**src/rtl/dca_matrix_lsu_pkg.sv**
```systemverilog
// rtl/dca_matrix_lsu_pkg.sv - shared constants, txn_info layout and FSM encoding for the matrix LSU
package dca_matrix_lsu_pkg;

  // Default configuration of the matrix LSU transaction generators
  localparam int DEF_BW_AXI_ADDR     = 32;
  localparam int DEF_BW_AXI_DATA     = 32;
  localparam int DEF_ELEMENT_BYTES   = 4;
  localparam int DEF_MAX_BURST_BEATS = 16;
  localparam int DEF_BW_NUM_ROW      = 16;
  localparam int DEF_BW_NUM_COL      = 16;
  localparam int DEF_BW_STRIDE       = 16;

  // AXI bursts may not cross a 4KB page
  localparam int BW_4KB_OFFSET = 12;

  // txn_info fields: {is_done, is_last, alen, bitaddr}
  localparam int BW_ALEN         = 8;
  localparam int BW_BURST_BEATS  = BW_ALEN + 1;
  localparam int BW_BITADDR_XTRA = 3;
  localparam int NUM_TXN_FLAGS   = 2;

  // Stride is carried in units of 8 bytes
  localparam int LG_STRIDE_UNIT = 3;

  typedef enum logic [1:0] {
    ST_IDLE  = 2'd0,
    ST_BURST = 2'd1,
    ST_DONE  = 2'd2
  } wtxn_state_e;

endpackage

```
**src/rtl/dca_burst_split.sv**
```systemverilog
// rtl/dca_burst_split.sv - combinational AXI burst sizing limited by remaining beats, max burst and 4KB page
module dca_burst_split
  import dca_matrix_lsu_pkg::*;
#(
  parameter int BW_REM          = DEF_BW_NUM_COL + 3,
  parameter int BEAT_BYTES      = DEF_BW_AXI_DATA / 8,
  parameter int MAX_BURST_BEATS = DEF_MAX_BURST_BEATS,
  parameter int LG_BEAT         = $clog2(BEAT_BYTES),
  parameter int BW_PG_OFS       = BW_4KB_OFFSET - LG_BEAT
) (
  input  logic [BW_PG_OFS-1:0]      i_beat_ofs,
  input  logic [BW_REM-1:0]         i_rem_beats,
  output logic [BW_BURST_BEATS-1:0] o_beats,
  output logic [BW_ALEN-1:0]        o_alen,
  output logic                      o_crosses_4kb
);

  // Wide enough to hold the remaining-beat count and a full page of beats
  localparam int W = BW_REM + BW_PG_OFS + 1;

  logic [W-1:0] w_pg_beats;
  logic [W-1:0] w_rem;
  logic [W-1:0] w_cap;

  // Beats left before the next 4KB page boundary (a full page when already aligned)
  assign w_pg_beats = (W'(1) << BW_PG_OFS) - W'(i_beat_ofs);
  assign w_rem      = W'(i_rem_beats);
  assign w_cap      = (w_pg_beats < W'(MAX_BURST_BEATS)) ? w_pg_beats : W'(MAX_BURST_BEATS);

  assign o_beats       = BW_BURST_BEATS'((w_rem < w_cap) ? w_rem : w_cap);
  assign o_alen        = BW_ALEN'(o_beats - BW_BURST_BEATS'(1));
  assign o_crosses_4kb = (w_rem > w_pg_beats);

endmodule

```
**src/rtl/dca_matrix_lsu_wtxn_gen.sv**
```systemverilog
// rtl/dca_matrix_lsu_wtxn_gen.sv - matrix LSU write transaction generator, one txn_info per AXI write burst
module dca_matrix_lsu_wtxn_gen
  import dca_matrix_lsu_pkg::*;
#(
  parameter int BW_AXI_ADDR     = DEF_BW_AXI_ADDR,
  parameter int BW_AXI_DATA     = DEF_BW_AXI_DATA,
  parameter int ELEMENT_BYTES   = DEF_ELEMENT_BYTES,
  parameter int MAX_BURST_BEATS = DEF_MAX_BURST_BEATS,
  parameter int BW_NUM_ROW      = DEF_BW_NUM_ROW,
  parameter int BW_NUM_COL      = DEF_BW_NUM_COL,
  parameter int BW_STRIDE       = DEF_BW_STRIDE,
  parameter int BW_TXN_INFO     = BW_AXI_ADDR + BW_BITADDR_XTRA + BW_ALEN + NUM_TXN_FLAGS
) (
  input  logic                   clk,
  input  logic                   rstnn,
  input  logic                   clear,
  input  logic                   inst_valid,
  output logic                   inst_ready,
  input  logic [BW_AXI_ADDR-1:0] inst_addr,
  input  logic [BW_STRIDE-1:0]   inst_stride,
  input  logic [BW_NUM_ROW-1:0]  inst_row_m1,
  input  logic [BW_NUM_COL-1:0]  inst_col_m1,
  output logic                   txn_valid,
  input  logic                   txn_ready,
  output logic [BW_TXN_INFO-1:0] txn_info,
  output logic                   busy
);

  localparam int BEAT_BYTES = BW_AXI_DATA / 8;
  localparam int LG_BEAT    = $clog2(BEAT_BYTES);
  localparam int LG_ELEM    = $clog2(ELEMENT_BYTES);
  localparam int BW_REM     = BW_NUM_COL + 3;
  localparam int BW_PG_OFS  = BW_4KB_OFFSET - LG_BEAT;
  localparam int BW_CB      = BW_NUM_COL + LG_ELEM + 2;

  wtxn_state_e             r_state;
  logic                    r_inst_ready;
  logic                    r_txn_valid;
  logic                    r_busy;
  logic [BW_AXI_ADDR-1:0]  r_row_addr;
  logic [BW_AXI_ADDR-1:0]  r_cur_addr;
  logic [BW_STRIDE-1:0]    r_stride;
  logic [BW_NUM_ROW-1:0]   r_row_m1;
  logic [BW_NUM_ROW-1:0]   r_row_cnt;
  logic [BW_REM-1:0]       r_row_beats;
  logic [BW_REM-1:0]       r_rem_beats;

  logic [BW_CB-1:0]          w_col_bytes;
  logic [BW_CB-1:0]          w_row_beats_wide;
  logic [BW_REM-1:0]         w_row_beats;
  logic [BW_BURST_BEATS-1:0] w_beats;
  logic [BW_ALEN-1:0]        w_alen;
  logic                      w_crosses_4kb;
  logic                      w_row_exhaust;
  logic                      w_last_row;
  logic                      w_is_last;
  logic [BW_AXI_ADDR-1:0]    w_next_cur_addr;
  logic [BW_AXI_ADDR-1:0]    w_next_row_addr;
  logic [BW_TXN_INFO-1:0]    w_txn_info;

  // Beats per row, rounded up to whole beats; only sampled on instruction accept
  assign w_col_bytes      = (BW_CB'(inst_col_m1) + BW_CB'(1)) * BW_CB'(ELEMENT_BYTES);
  assign w_row_beats_wide = (w_col_bytes + BW_CB'(BEAT_BYTES - 1)) >> LG_BEAT;
  assign w_row_beats      = BW_REM'(w_row_beats_wide);

  dca_burst_split #(
    .BW_REM          (BW_REM),
    .BEAT_BYTES      (BEAT_BYTES),
    .MAX_BURST_BEATS (MAX_BURST_BEATS),
    .LG_BEAT         (LG_BEAT),
    .BW_PG_OFS       (BW_PG_OFS)
  ) u_burst_split (
    .i_beat_ofs    (r_cur_addr[BW_4KB_OFFSET-1:LG_BEAT]),
    .i_rem_beats   (r_rem_beats),
    .o_beats       (w_beats),
    .o_alen        (w_alen),
    .o_crosses_4kb (w_crosses_4kb)
  );

  // The burst finishes the row exactly when neither the page nor the max burst cut it short
  assign w_row_exhaust   = ~w_crosses_4kb & (r_rem_beats <= BW_REM'(MAX_BURST_BEATS));
  assign w_last_row      = (r_row_cnt == r_row_m1);
  assign w_is_last       = w_row_exhaust & w_last_row;
  assign w_next_cur_addr = r_cur_addr + (BW_AXI_ADDR'(w_beats) << LG_BEAT);
  assign w_next_row_addr = r_row_addr + (BW_AXI_ADDR'(r_stride) << LG_STRIDE_UNIT);

  // Assemble txn_info from registered state; zero whenever no txn is offered
  always_comb begin
    w_txn_info = '0;
    case (r_state)
      ST_BURST: w_txn_info = {1'b0, w_is_last, w_alen, r_cur_addr, 3'b000};
      ST_DONE:  w_txn_info[BW_TXN_INFO-1] = 1'b1;
      default:  w_txn_info = '0;
    endcase
  end

  // Instruction walk FSM: row-by-row burst generation followed by one done token
  always_ff @(posedge clk) begin
    if (!rstnn) begin
      r_state      <= ST_IDLE;
      r_inst_ready <= 1'b1;
      r_txn_valid  <= 1'b0;
      r_busy       <= 1'b0;
      r_row_addr   <= '0;
      r_cur_addr   <= '0;
      r_stride     <= '0;
      r_row_m1     <= '0;
      r_row_cnt    <= '0;
      r_row_beats  <= '0;
      r_rem_beats  <= '0;
    end else if (clear) begin
      r_state      <= ST_IDLE;
      r_inst_ready <= 1'b1;
      r_txn_valid  <= 1'b0;
      r_busy       <= 1'b0;
    end else begin
      case (r_state)
        ST_IDLE: begin
          if (inst_valid) begin
            r_state      <= ST_BURST;
            r_inst_ready <= 1'b0;
            r_txn_valid  <= 1'b1;
            r_busy       <= 1'b1;
            r_row_addr   <= inst_addr;
            r_cur_addr   <= inst_addr;
            r_stride     <= inst_stride;
            r_row_m1     <= inst_row_m1;
            r_row_cnt    <= '0;
            r_row_beats  <= w_row_beats;
            r_rem_beats  <= w_row_beats;
          end
        end
        ST_BURST: begin
          if (txn_ready) begin
            if (w_row_exhaust && w_last_row) begin
              r_state <= ST_DONE;
            end else if (w_row_exhaust) begin
              r_row_addr  <= w_next_row_addr;
              r_cur_addr  <= w_next_row_addr;
              r_row_cnt   <= r_row_cnt + BW_NUM_ROW'(1);
              r_rem_beats <= r_row_beats;
            end else begin
              r_cur_addr  <= w_next_cur_addr;
              r_rem_beats <= r_rem_beats - BW_REM'(w_beats);
            end
          end
        end
        ST_DONE: begin
          if (txn_ready) begin
            r_state      <= ST_IDLE;
            r_inst_ready <= 1'b1;
            r_txn_valid  <= 1'b0;
            r_busy       <= 1'b0;
          end
        end
        default: begin
          r_state      <= ST_IDLE;
          r_inst_ready <= 1'b1;
          r_txn_valid  <= 1'b0;
          r_busy       <= 1'b0;
        end
      endcase
    end
  end

  assign inst_ready = r_inst_ready;
  assign txn_valid  = r_txn_valid;
  assign txn_info   = w_txn_info;
  assign busy       = r_busy;

endmodule
```
**config.mk**
```make
export PLATFORM = asap7
export DESIGN_NAME = dca_matrix_lsu_wtxn_gen
export DESIGN_NICKNAME = d
export VERILOG_FILES = /design/src/rtl/dca_matrix_lsu_pkg.sv /design/src/rtl/dca_burst_split.sv /design/src/rtl/dca_matrix_lsu_wtxn_gen.sv
export SDC_FILE = /design/constraint.sdc
export NUM_CORES = 1
export LEC_CHECK = 0
export ABC_AREA = 1
export BUFFER_PORTS_ARGS = -buffer_cell BUFx4_ASAP7_75t_R
export CAP_MARGIN = 25
export CORE_UTILIZATION = 45
export CORNER = BC
export DETAILED_ROUTE_END_ITERATION = 10
export PLACE_DENSITY = 0.68
export REMOVE_ABC_BUFFERS = 1
export SYNTH_ARGS = -nofsm -noshare
export SYNTH_HDL_FRONTEND = slang
export SYNTH_SLANG_ARGS = --single-unit
```
**constraint.sdc**
```tcl
# times in ps, capacitances in fF
create_clock -name clk -period 400 [get_ports clk]
set_input_delay 0 -clock clk [delete_from_list [all_inputs] [get_ports clk]]
set_output_delay 0 -clock clk [all_outputs]
set_load 1 [all_outputs]
```
==> results of run 1 <==
==> what timing repair did <==
action,4_1_cts,5_1_grt
pin swaps,60,68
setup endpoints to repair,58,99
setup buffers,30,42
gates resized for setup,48,72
hold buffers,302,0
hold endpoints to repair,133,0
gates cloned,0,7
==> state kept, by name (all words and copies together), names as in the netlist <==
name / flops
r_cur_addr: 32
r_row_beats: 17
r_row_m1: 16
r_state: 2
busy: 1
r_row_addr: 32
r_stride: 16
inst_ready: 1
r_row_cnt: 16
r_rem_beats: 19
==> worst max-delay path, stage by stage (launching register included) <==
cell and delay [ps]:
DFFHQNx1 43, NOR2x1 13, FAx1 28, OA22x2 24
AO22x2 18, AO21x1 14, AOI22x1 9, AO21x1 18
AO21x1 18, FAx1 17, INVx1 15, FAx1 18
INVx1 11, AO21x1 16, AND2x2 15, AO21x1 15
OA21x2 14, AND3x4 19, OA21x2 23, NAND2x2 12
OAI21x1 8, AO21x1 21, AND2x2 18, AOI21x1 10
OAI21x1 9, AOI21x1 10
==> metal layers <==
layer / vias to the layer above / track usage, %
M2: 8473 / 26.8
M3: 826 / 23.4
M4: 105 / 2.13
M6: 2 / 0.0261
M7: - / 0.106
M5: 2 / 2.29
M1: 6237 / -
==> final timing paths <==
| path | from | end | slack (ps) | depth (start not counted) |
|---|---|---|---|---|
| worst max register to register | r_row_addr[3] | r_cur_addr[24] | -55 | 25 |
| worst min register to register | r_row_addr[1] | r_row_addr[1] | 36 | 1 |
| worst min-delay path | inst_col_m1[4] | r_row_beats[4] | 4 | 6 |
| worst max-delay path | r_row_addr[3] | r_cur_addr[24] | -55 | 25 |
==> cell usage after synthesis <==
cell	n	share of area (%)
NAND3x2	1	0.16
OA22x2	4	0.33
NOR3x1	6	0.54
NAND2x1	146	7.2
XNOR2x2	17	1.5
AOI22x1	3	0.25
AOI21x1	103	6.8
BUFx3	4	0.20
BUFx6f	2	0.16
DFFHQNx1	152	25
NAND2x2	9	0.74
BUFx4f	1	0.066
AND2x2	91	4.5
OAI22x1	9	0.74
XOR2x2	58	5.2
AO22x1	4	0.30
AND5x1	8	0.53
INVx1	152	3.8
INVx2	4	0.13
OR4x1	6	0.35
AND4x1	13	0.75
NOR2x1	135	6.7
BUFx2	85	3.5
MAJx2	3	0.22
OR2x2	9	0.44
AO21x1	139	6.9
AND3x1	97	4.8
AOI221x1	2	0.23
AO32x1	3	0.20
AOI211x1	1	0.099
OAI21x1	88	5.8
NOR2x2	6	0.49
TIELOx1	1	0.025
OR3x1	2	0.099
FAx1	7	0.81
OA211x2	38	2.5
OA21x2	97	5.6
NAND3x1	27	2.4
==> final cells by class <==
type                    instances  area share, %
multi-input cells            1132           50.4
clock buffers                  22           1.86
clock inverters                10          0.823
repair buffers                644           23.9
inverters                     156           2.91
well taps                     146           1.75
tie cells                       3         0.0541
flip-flops and latches        152           18.3
==> kinds of logic (layout without fill, tap and decap cells) <==
family / after synthesis / in the layout / share of synthesized area [%]
flops: 152 / 152 / 25.0
buf+inv: 248 / 832 / 7.81
xor+xnor: 75 / 75 / 6.79
fa+ha+maj: 10 / 10 / 1.03
compound gates: 491 / 491 / 29.7
simple gates: 556 / 556 / 29.7
other cells: 1 / 3 / 0.0247
==> stage by stage <==
stage	hold WS, ps	utilization, %	std cells	area [um^2]
6_report	3.67	62.1	2265	243
3_3_place_gp	22.6	51.5	1859	201
4_1_cts	0.166	60.2	2221	235
2_1_floorplan	-1.25	-	1443	170
5_1_grt	1.00	62.1	2265	243
3_5_place_dp	22.7	51.5	1859	201
==> where the power goes <==
group	switching (mW)	internal (mW)
Clock	0.276	0.338
Sequential	0.0334	0.623
Combinational	0.348	0.391
Total	0.658	1.35
==> results.sh, run 1 <==
export IMPL_worst_ep_required_time_ps=450
export IMPL_finClkSkew_ps=5.53
export IMPL_m4_length_um=444
export IMPL_vias=15600
export IMPL_yosysWarnings=1
export IMPL_highest_layer="M7"
export IMPL_fmax_mhz=2200
export IMPL_finalWorstSetupSlack_ps=-55.2
export IMPL_cts_tree="built"
export IMPL_yosys_register_bits=152
export IMPL_mostFrequentLayoutCells="BUFx2, BUFx3, DFFHQNx1"
export IMPL_rsz0062_at_grt="true"
export IMPL_multi_input_area_um2=122
export IMPL_netlist_area_um2=177
export IMPL_cap_violations=0
export IMPL_finalHoldViolCount=0
export IMPL_ir_drop_uv=4200
export IMPL_clk_pin_slew_ps=14
export IMPL_coreArea_um2=391
export IMPL_gp_congestion=0.595
export IMPL_clock_sinks=152
export IMPL_insertion_delay_ps=66
export IMPL_grt_usage_pct=11.3
export IMPL_wire_per_inst_um=2.03
export IMPL_syn_inst=1533
export IMPL_drive_above_1_share_pct=50.1
export IMPL_power_density_nw_per_um2=8280
export IMPL_wl_m2_um=1770
export IMPL_status="complete, but fails checks"
export IMPL_worstPathArrival_ps=505
export IMPL_synth_avg_cell_area_um2=0.116
export IMPL_drt_initial_drc_count=223
export IMPL_seqCellArea_um2=44.3
export IMPL_drc_errors=0
export IMPL_firstDrtPassIters=4
export IMPL_layout_commonest_cell="BUFx2"
export IMPL_max_slew_margin_pct=46.3
export IMPL_nFillCells=2045
export IMPL_start_util_pct=45.4
export IMPL_htreeDepth=4
export IMPL_wl_um=4590
export IMPL_die_height_um=21.8
export IMPL_dp_hpwl_um=3040
export IMPL_tns_ps=-1757
export IMPL_min_delay_path_class="primary input to flip-flop"
export IMPL_power_total_mw=2.01
export IMPL_endpoint_kind="flip-flop"
export IMPL_die_width_um=21.8
export IMPL_grt_pass1_wl_um=7070
export IMPL_period_share_pct=114
export IMPL_antenna_left=0
export IMPL_cts_root_buffer="BUFx4"
export IMPL_yosysSeqAreaShare_pct=25.0
export IMPL_rows=73
export IMPL_setup_viol=96
export IMPL_portBuffers=129
export IMPL_cts_buffer_depth=2
export IMPL_path_max_fanout=3
export IMPL_syn2layout_area_growth_pct=36.9
export IMPL_cp_start_kind="flip-flop"
export IMPL_viasPerCell=6.91
export IMPL_final_nets=2198
export IMPL_cts_buffers=17
export IMPL_wl_m3_um=2280
export IMPL_num_io_pins=133
export IMPL_worst_setup_path_type="flip-flop to flip-flop"
export IMPL_final_max_slew_viol_count=0
export IMPL_overflow=0
export IMPL_grt_max_degree=78
export IMPL_die_area_um2=477
export IMPL_grt_pass1_vias=14700
export IMPL_min_period_ps=455
export IMPL_place_ws_ps=-78.8
export IMPL_ys_types=38
export IMPL_failed_checks="negative setup slack"
export IMPL_leakagePower_nw=172
export IMPL_worst_pin_slew_ps=172
export IMPL_antenna_cells=0
Note: power is estimated with default switching activity, not from simulation.
==> inputs of run 2 (changes only) <==
--- a/config.mk
+++ b/config.mk
@@ -6,6 +6,7 @@
 export NUM_CORES = 1
 export LEC_CHECK = 0
 export ABC_AREA = 1
+export ABC_CLOCK_PERIOD_IN_PS = 400
 export BUFFER_PORTS_ARGS = -buffer_cell BUFx4_ASAP7_75t_R
 export CAP_MARGIN = 25
 export CORE_UTILIZATION = 45
@@ -13,6 +14,7 @@
 export DETAILED_ROUTE_END_ITERATION = 10
 export PLACE_DENSITY = 0.68
 export REMOVE_ABC_BUFFERS = 1
+export SLEW_MARGIN = 20
 export SYNTH_ARGS = -nofsm -noshare
 export SYNTH_HDL_FRONTEND = slang
 export SYNTH_SLANG_ARGS = --single-unit
==> constraint.sdc (replaced) <==
# times in ps, capacitances in fF
create_clock -name clk -period 400 [get_ports clk]
set_input_delay 0 -clock clk [delete_from_list [all_inputs] [get_ports clk]]
set_output_delay 0 -clock clk [all_outputs]
set_load 2 [all_outputs]
==> run 2 against run 1 <==
- the flow still finishes with violations (negative setup slack)
- register-to-register slack about the same
- worst hold slack worse by 0.81 ps
- non-clock buffer count down 19
- clock power about the same
- critical path depth unchanged
- clock-buffer cell count unchanged
- final cell count down 0.84%
- critical path type unchanged
- critical endpoint unchanged
- largest cell class unchanged
- largest power group unchanged
- highest routed layer unchanged
==> results.sh, run 2 (synthesis results as in run 1) <==
export IMPL_min_delay_path_class="primary input to flip-flop"
export IMPL_rr_worst_depth=25
export IMPL_highest_layer="M7"
export IMPL_insertion_delay_ps=67
export IMPL_start_util_pct=45.4
export IMPL_grt_pass1_vias=14700
export IMPL_grt_pass1_wl_um=7080
export IMPL_top_regs="r_cur_addr: 32 flops, r_row_addr: 32 flops, r_rem_beats: 19 flops"
export IMPL_worstPathArrival_ps=505
export IMPL_overflow=0
export IMPL_cpLargestDelayFamily="compound AO/OA/AOI/OAI gates"
export IMPL_grt_max_degree=78
export IMPL_finalHoldViolCount=0
export IMPL_ir_drop_uv=3760
export IMPL_antenna_left=0
export IMPL_wire_per_inst_um=1.99
export IMPL_worst_setup_path_type="flip-flop to flip-flop"
export IMPL_htreeDepth=4
export IMPL_vias=15500
export IMPL_worst_ep_required_time_ps=450
export IMPL_syn2layout_area_growth_pct=35.0
export IMPL_path_buf_inv=2
export IMPL_nFillCells=2064
export IMPL_portBuffers=129
export IMPL_slowest_stage="DFFHQNx1"
export IMPL_cts_root_buffer="BUFx4"
export IMPL_hold_depth=7
export IMPL_crit_top_cell="AO21x1"
export IMPL_failed_checks="negative setup slack"
export IMPL_cp_start_kind="flip-flop"
export IMPL_clk_pin_slew_ps=14
export IMPL_wl_um=4470
export IMPL_cts_tree="built"
export IMPL_status="complete, but fails checks"
export IMPL_num_io_pins=133
export IMPL_clock_sinks=152
export IMPL_gp_congestion=0.595
export IMPL_wl_m2_um=1750
export IMPL_fin_util_pct=61.2
export IMPL_cts_buffers=17
export IMPL_p_sw_mw=0.651
export IMPL_antenna_cells=0
export IMPL_fmax_mhz=2200
export IMPL_p_int_mw=1.33
export IMPL_drt_initial_drc_count=208
export IMPL_cap_violations=0
export IMPL_setup_viol=63
export IMPL_regToRegSetupSlack_ps=-55
export IMPL_layout_commonest_cell="BUFx2"
export IMPL_switching_share_pct=32.9
export IMPL_finClkSkew_ps=6.19
export IMPL_drc_errors=0
export IMPL_finalWorstSetupSlack_ps=-55.3
export IMPL_endpoint_kind="flip-flop"
export IMPL_hold_path_end="r_row_addr[14]"
export IMPL_min_period_ps=455
export IMPL_max_slew_margin_pct=48.6
export IMPL_grt_usage_pct=11.3
export IMPL_power_share_clock_pct=31.0
export IMPL_worst_pin_slew_ps=164
export IMPL_path_max_fanout=3
export IMPL_hp_start="inst_addr[14]"
export IMPL_slowest_delay_ps=43
export IMPL_drive_above_1_share_pct=49.3
export IMPL_r2r_start="r_row_addr[3]"
export IMPL_final_nets=2179
export IMPL_r2r_end="r_cur_addr[24]"
export IMPL_cts_buffer_depth=2
export IMPL_die_area_um2=477
export IMPL_rows=73
export IMPL_tns_ps=-1372
export IMPL_pwr_share_seq_pct=33.1
export IMPL_viasPerCell=6.90
export IMPL_dp_hpwl_um=3040
export IMPL_wl_m3_um=2200
export IMPL_leakagePower_nw=169
export IMPL_power_density_nw_per_um2=8280
export IMPL_coreArea_um2=391
export IMPL_power_frac_comb_pct=35.9
export IMPL_period_share_pct=114
export IMPL_mostFrequentLayoutCells="BUFx2, BUFx3, DFFHQNx1"
export IMPL_m4_length_um=415
export IMPL_die_height_um=21.8
export IMPL_rsz0062_at_grt="true"
export IMPL_final_max_slew_viol_count=0
export IMPL_firstDrtPassIters=4
export IMPL_die_width_um=21.8
==> run 2: cell types whose count changed in the layout (fill, tap and decap cells not counted), sizes merged <==
cell,change
BUF,-19
==> run 2: stage by stage <==
step / hold slack [ps] / setup slack (ps) / total power, mW / cell area (um^2) / cells
final: 2.86 / -55.3 / 1.98 / 239 / 2246
after CTS: 0.166 / -58.3 / 1.96 / 235 / 2218
after global routing: 0.948 / -72.1 / 2.03 / 239 / 2246
after detailed placement: 22.7 / -78.8 / 1.27 / 201 / 1859
after floorplan: -1.25 / -629 / 1.14 / 170 / 1443
after global placement: 22.6 / -72.9 / 1.27 / 201 / 1859
==> run 2: worst max path at each step <==
stage,from,to,slack [ps],cells after the start
floorplan,r_state[1],r_row_addr[13],-629,7
global placement,r_stride[0],r_row_addr[25],-73,24
detailed placement,r_stride[0],r_row_addr[26],-79,25
CTS,r_row_addr[3],r_cur_addr[24],-58,25
global route,r_row_addr[3],r_row_addr[25],-72,24
finish,r_row_addr[3],r_cur_addr[24],-55,25
==> run 2: what timing repair did <==
action | in CTS | in global routing
pin swaps | 66 | 58
cloned | 0 | 3
endpoints found under the setup margin | 58 | 98
hold buffers | 302 | 0
hold endpoints to repair | 133 | 0
setup buffers | 28 | 30
resized for setup | 48 | 44
==> run 2: tightest hold or removal path: stages <==
cell and delay (ps):
BUFx2 10, BUFx4 17, BUFx2 13, AND3x1 11, BUFx2 14, AOI21x1 7
AOI21x1 6
==> run 2: final cells by class <==
class                   count  area [um^2]  area share (%)
clock buffers              22         4.51            1.88
clock inverters            10         2.00           0.835
inverters                 156         6.98            2.92
multi-input cells        1132          122            51.0
flip-flops and latches    152         44.3            18.5
well taps                 146         4.26            1.78
tie cells                   3        0.131          0.0548
repair buffers            625         55.1            23.0
==> run 2: power by group through the flow <==
stage | logic (mW) | clock network [mW] | registers [mW]
floorplan | 0.459 | 0 | 0.682
global placement | 0.595 | 0 | 0.674
detailed placement | 0.599 | 0 | 0.674
CTS | 0.687 | 0.618 | 0.656
global route | 0.738 | 0.635 | 0.658
finish | 0.711 | 0.614 | 0.656
==> run 2: per-layer routing <==
layer	vias to the layer above	track usage (%)
M7	-	0.106
M6	2	0.0261
M5	2	2.29
M4	105	2.13
M3	806	23.4
M2	8384	26.8
M1	6200	-
==> inputs of run 3 (changes only) <==
--- a/config.mk
+++ b/config.mk
@@ -6,14 +6,13 @@
 export NUM_CORES = 1
 export LEC_CHECK = 0
 export ABC_AREA = 1
-export ABC_CLOCK_PERIOD_IN_PS = 400
+export ABC_CLOCK_PERIOD_IN_PS = 510
 export BUFFER_PORTS_ARGS = -buffer_cell BUFx4_ASAP7_75t_R
 export CAP_MARGIN = 25
 export CORE_UTILIZATION = 45
 export CORNER = BC
 export DETAILED_ROUTE_END_ITERATION = 10
-export PLACE_DENSITY = 0.68
-export REMOVE_ABC_BUFFERS = 1
+export PLACE_DENSITY = 0.65
 export SLEW_MARGIN = 20
 export SYNTH_ARGS = -nofsm -noshare
 export SYNTH_HDL_FRONTEND = slang
==> constraint.sdc (replaced) <==
# times in ps, capacitances in fF
create_clock -name clk -period 510 [get_ports clk]
set_input_delay 51 -clock clk [delete_from_list [all_inputs] [get_ports clk]]
set_output_delay 51 -clock clk [all_outputs]
set_load 2 [all_outputs]
==> run 3 against run 2 <==
- the run now ends clean
- clock power shrank 13%
- sequential cell count is the same
- critical path depth shrank 9
- sequential power shrank 20%
- clock-buffer cell count shrank 1
- critical path type is now flip-flop to output pin
==> results.sh, run 3 (synthesis results as in run 1) <==
export IMPL_timing_hold_ws_ps=3.86
export IMPL_viasPerCell=7.55
export IMPL_worst_setup_path_type="flip-flop to output pin"
export IMPL_worst_ep_required_time_ps=459
export IMPL_nFillCells=2110
export IMPL_status="complete, no violations"
export IMPL_die_height_um=21.8
export IMPL_antenna_left=0
export IMPL_final_nets=1713
export IMPL_mostFrequentLayoutCells="DFFHQNx1, INVx1, NAND2x1"
export IMPL_cp_start_kind="flip-flop"
export IMPL_cts_tree="built"
export IMPL_cts_buffer_depth=2
export IMPL_endpoint_kind="output pin"
export IMPL_fmax_mhz=2020
export IMPL_finalHoldViolCount=0
export IMPL_finClkSkew_ps=6.08
export IMPL_rows=73
export IMPL_die_width_um=21.8
export IMPL_setup_viol=0
export IMPL_worstPathArrival_ps=443
export IMPL_dp_cells=1741
export IMPL_portBuffers=129
export IMPL_place_ws_ps=25.6
export IMPL_min_period_ps=494
export IMPL_leakagePower_nw=131
export IMPL_cts_root_buffer="BUFx4"
export IMPL_grt_max_degree=78
export IMPL_grt_pass1_vias=12400
export IMPL_overflow=0
export IMPL_grt_usage_pct=10.7
export IMPL_drive_above_1_share_pct=33.2
export IMPL_wl_um=4200
export IMPL_final_max_slew_viol_count=0
export IMPL_die_area_um2=477
export IMPL_clk_pin_slew_ps=14
export IMPL_cts_buffers=17
export IMPL_finalWorstSetupSlack_ps=16.2
export IMPL_syn2layout_area_growth_pct=12.0
export IMPL_detailed_place_area_um2=190
export IMPL_layout_cells_non_filler=1780
export IMPL_rr_worst_depth=25
export IMPL_firstDrtPassIters=6
export IMPL_grt_pass1_wl_um=6550
export IMPL_antenna_cells=0
export IMPL_wire_per_inst_um=2.36
export IMPL_fin_util_pct=50.8
export IMPL_power_total_mw=1.49
export IMPL_fin_area_um2=199
export IMPL_clock_sinks=152
export IMPL_tns_ps=0
export IMPL_worst_pin_slew_ps=163
export IMPL_dp_hpwl_um=3140
export IMPL_ir_drop_uv=3130
export IMPL_min_delay_path_class="primary input to flip-flop"
export IMPL_drc_errors=0
export IMPL_path_max_fanout=6
export IMPL_htreeDepth=4
export IMPL_cap_violations=0
export IMPL_drt_initial_drc_count=278
export IMPL_hold_depth=2
export IMPL_num_io_pins=133
export IMPL_max_slew_margin_pct=49.0
export IMPL_insertion_delay_ps=67
export IMPL_top_regs="r_cur_addr: 32 flops, r_row_addr: 32 flops, r_rem_beats: 19 flops"
export IMPL_vias=13400
export IMPL_power_density_nw_per_um2=7530
export IMPL_start_util_pct=45.4
export IMPL_period_share_pct=96.8
export IMPL_layout_commonest_cell="DFFHQNx1"
export IMPL_coreArea_um2=391
export IMPL_gp_congestion=0.582
export IMPL_rsz0062_at_grt="false"
==> run 3: cell count changes in the layout (fill, tap and decap cells not counted), sizes merged <==
cell  before  now
BUF      647  180
INV      162  163
==> run 3: worst max-delay path: stages (launching register included) <==
cell      delay (ps)
DFFHQNx2          51
NAND2x2           25
NOR2x2            17
NOR2x1            18
OAI21x1           13
NOR2x2            20
NAND3x1           19
NOR2x1            21
NOR2x2            18
INVx1             19
NOR3x1            22
OAI21x1           17
NAND2x1           17
NOR2x1            20
AND3x1            24
AND3x1            25
BUFx4             23
==> run 3: path summary, 6_finish.rpt <==
kind	endpoint	slack, ps	start
max	txn_info[41]	16	r_cur_addr[3]
min	r_stride[1]	4	inst_stride[1]
max reg2reg	r_row_addr[26]	24	r_stride[0]
min reg2reg	r_row_addr[1]	37	r_row_addr[1]
==> run 3: metal layers <==
layer / vias up / track usage, % / wire length (um)
M7: - / 0 / 0
M6: 0 / 0 / 0
M5: 0 / 2.05 / 81
M4: 109 / 3.04 / 403
M3: 726 / 20.4 / 1960
M2: 7332 / 26.5 / 1750
M1: 5274 / - / -
==> run 3: area by class of cell <==
class	instances	area, um^2	share of cell area (%)
Multi-Input combinational cell	1132	120	60.3
Sequential cell	152	44.4	22.3
Timing Repair Buffer	159	15.9	8.01
Inverter	156	6.94	3.50
Clock buffer	21	5.12	2.58
Tap cell	146	4.26	2.14
Clock inverter	11	2.17	1.09
Tie cell	3	0.131	0.0661
==> run 3: repair_timing <==
item / in CTS / in global routing
hold buffers: 0 / 0
endpoints found under the setup margin: 6 / 7
resized for setup: 6 / 4
setup buffers: 3 / 4
pin swaps: 1 / 2
==> run 3: report_power, final <==
| part | internal, mW | switching, mW |
|---|---|---|
| Clock | 0.311 | 0.227 |
| Sequential | 0.488 | 0.0346 |
| Combinational | 0.203 | 0.231 |
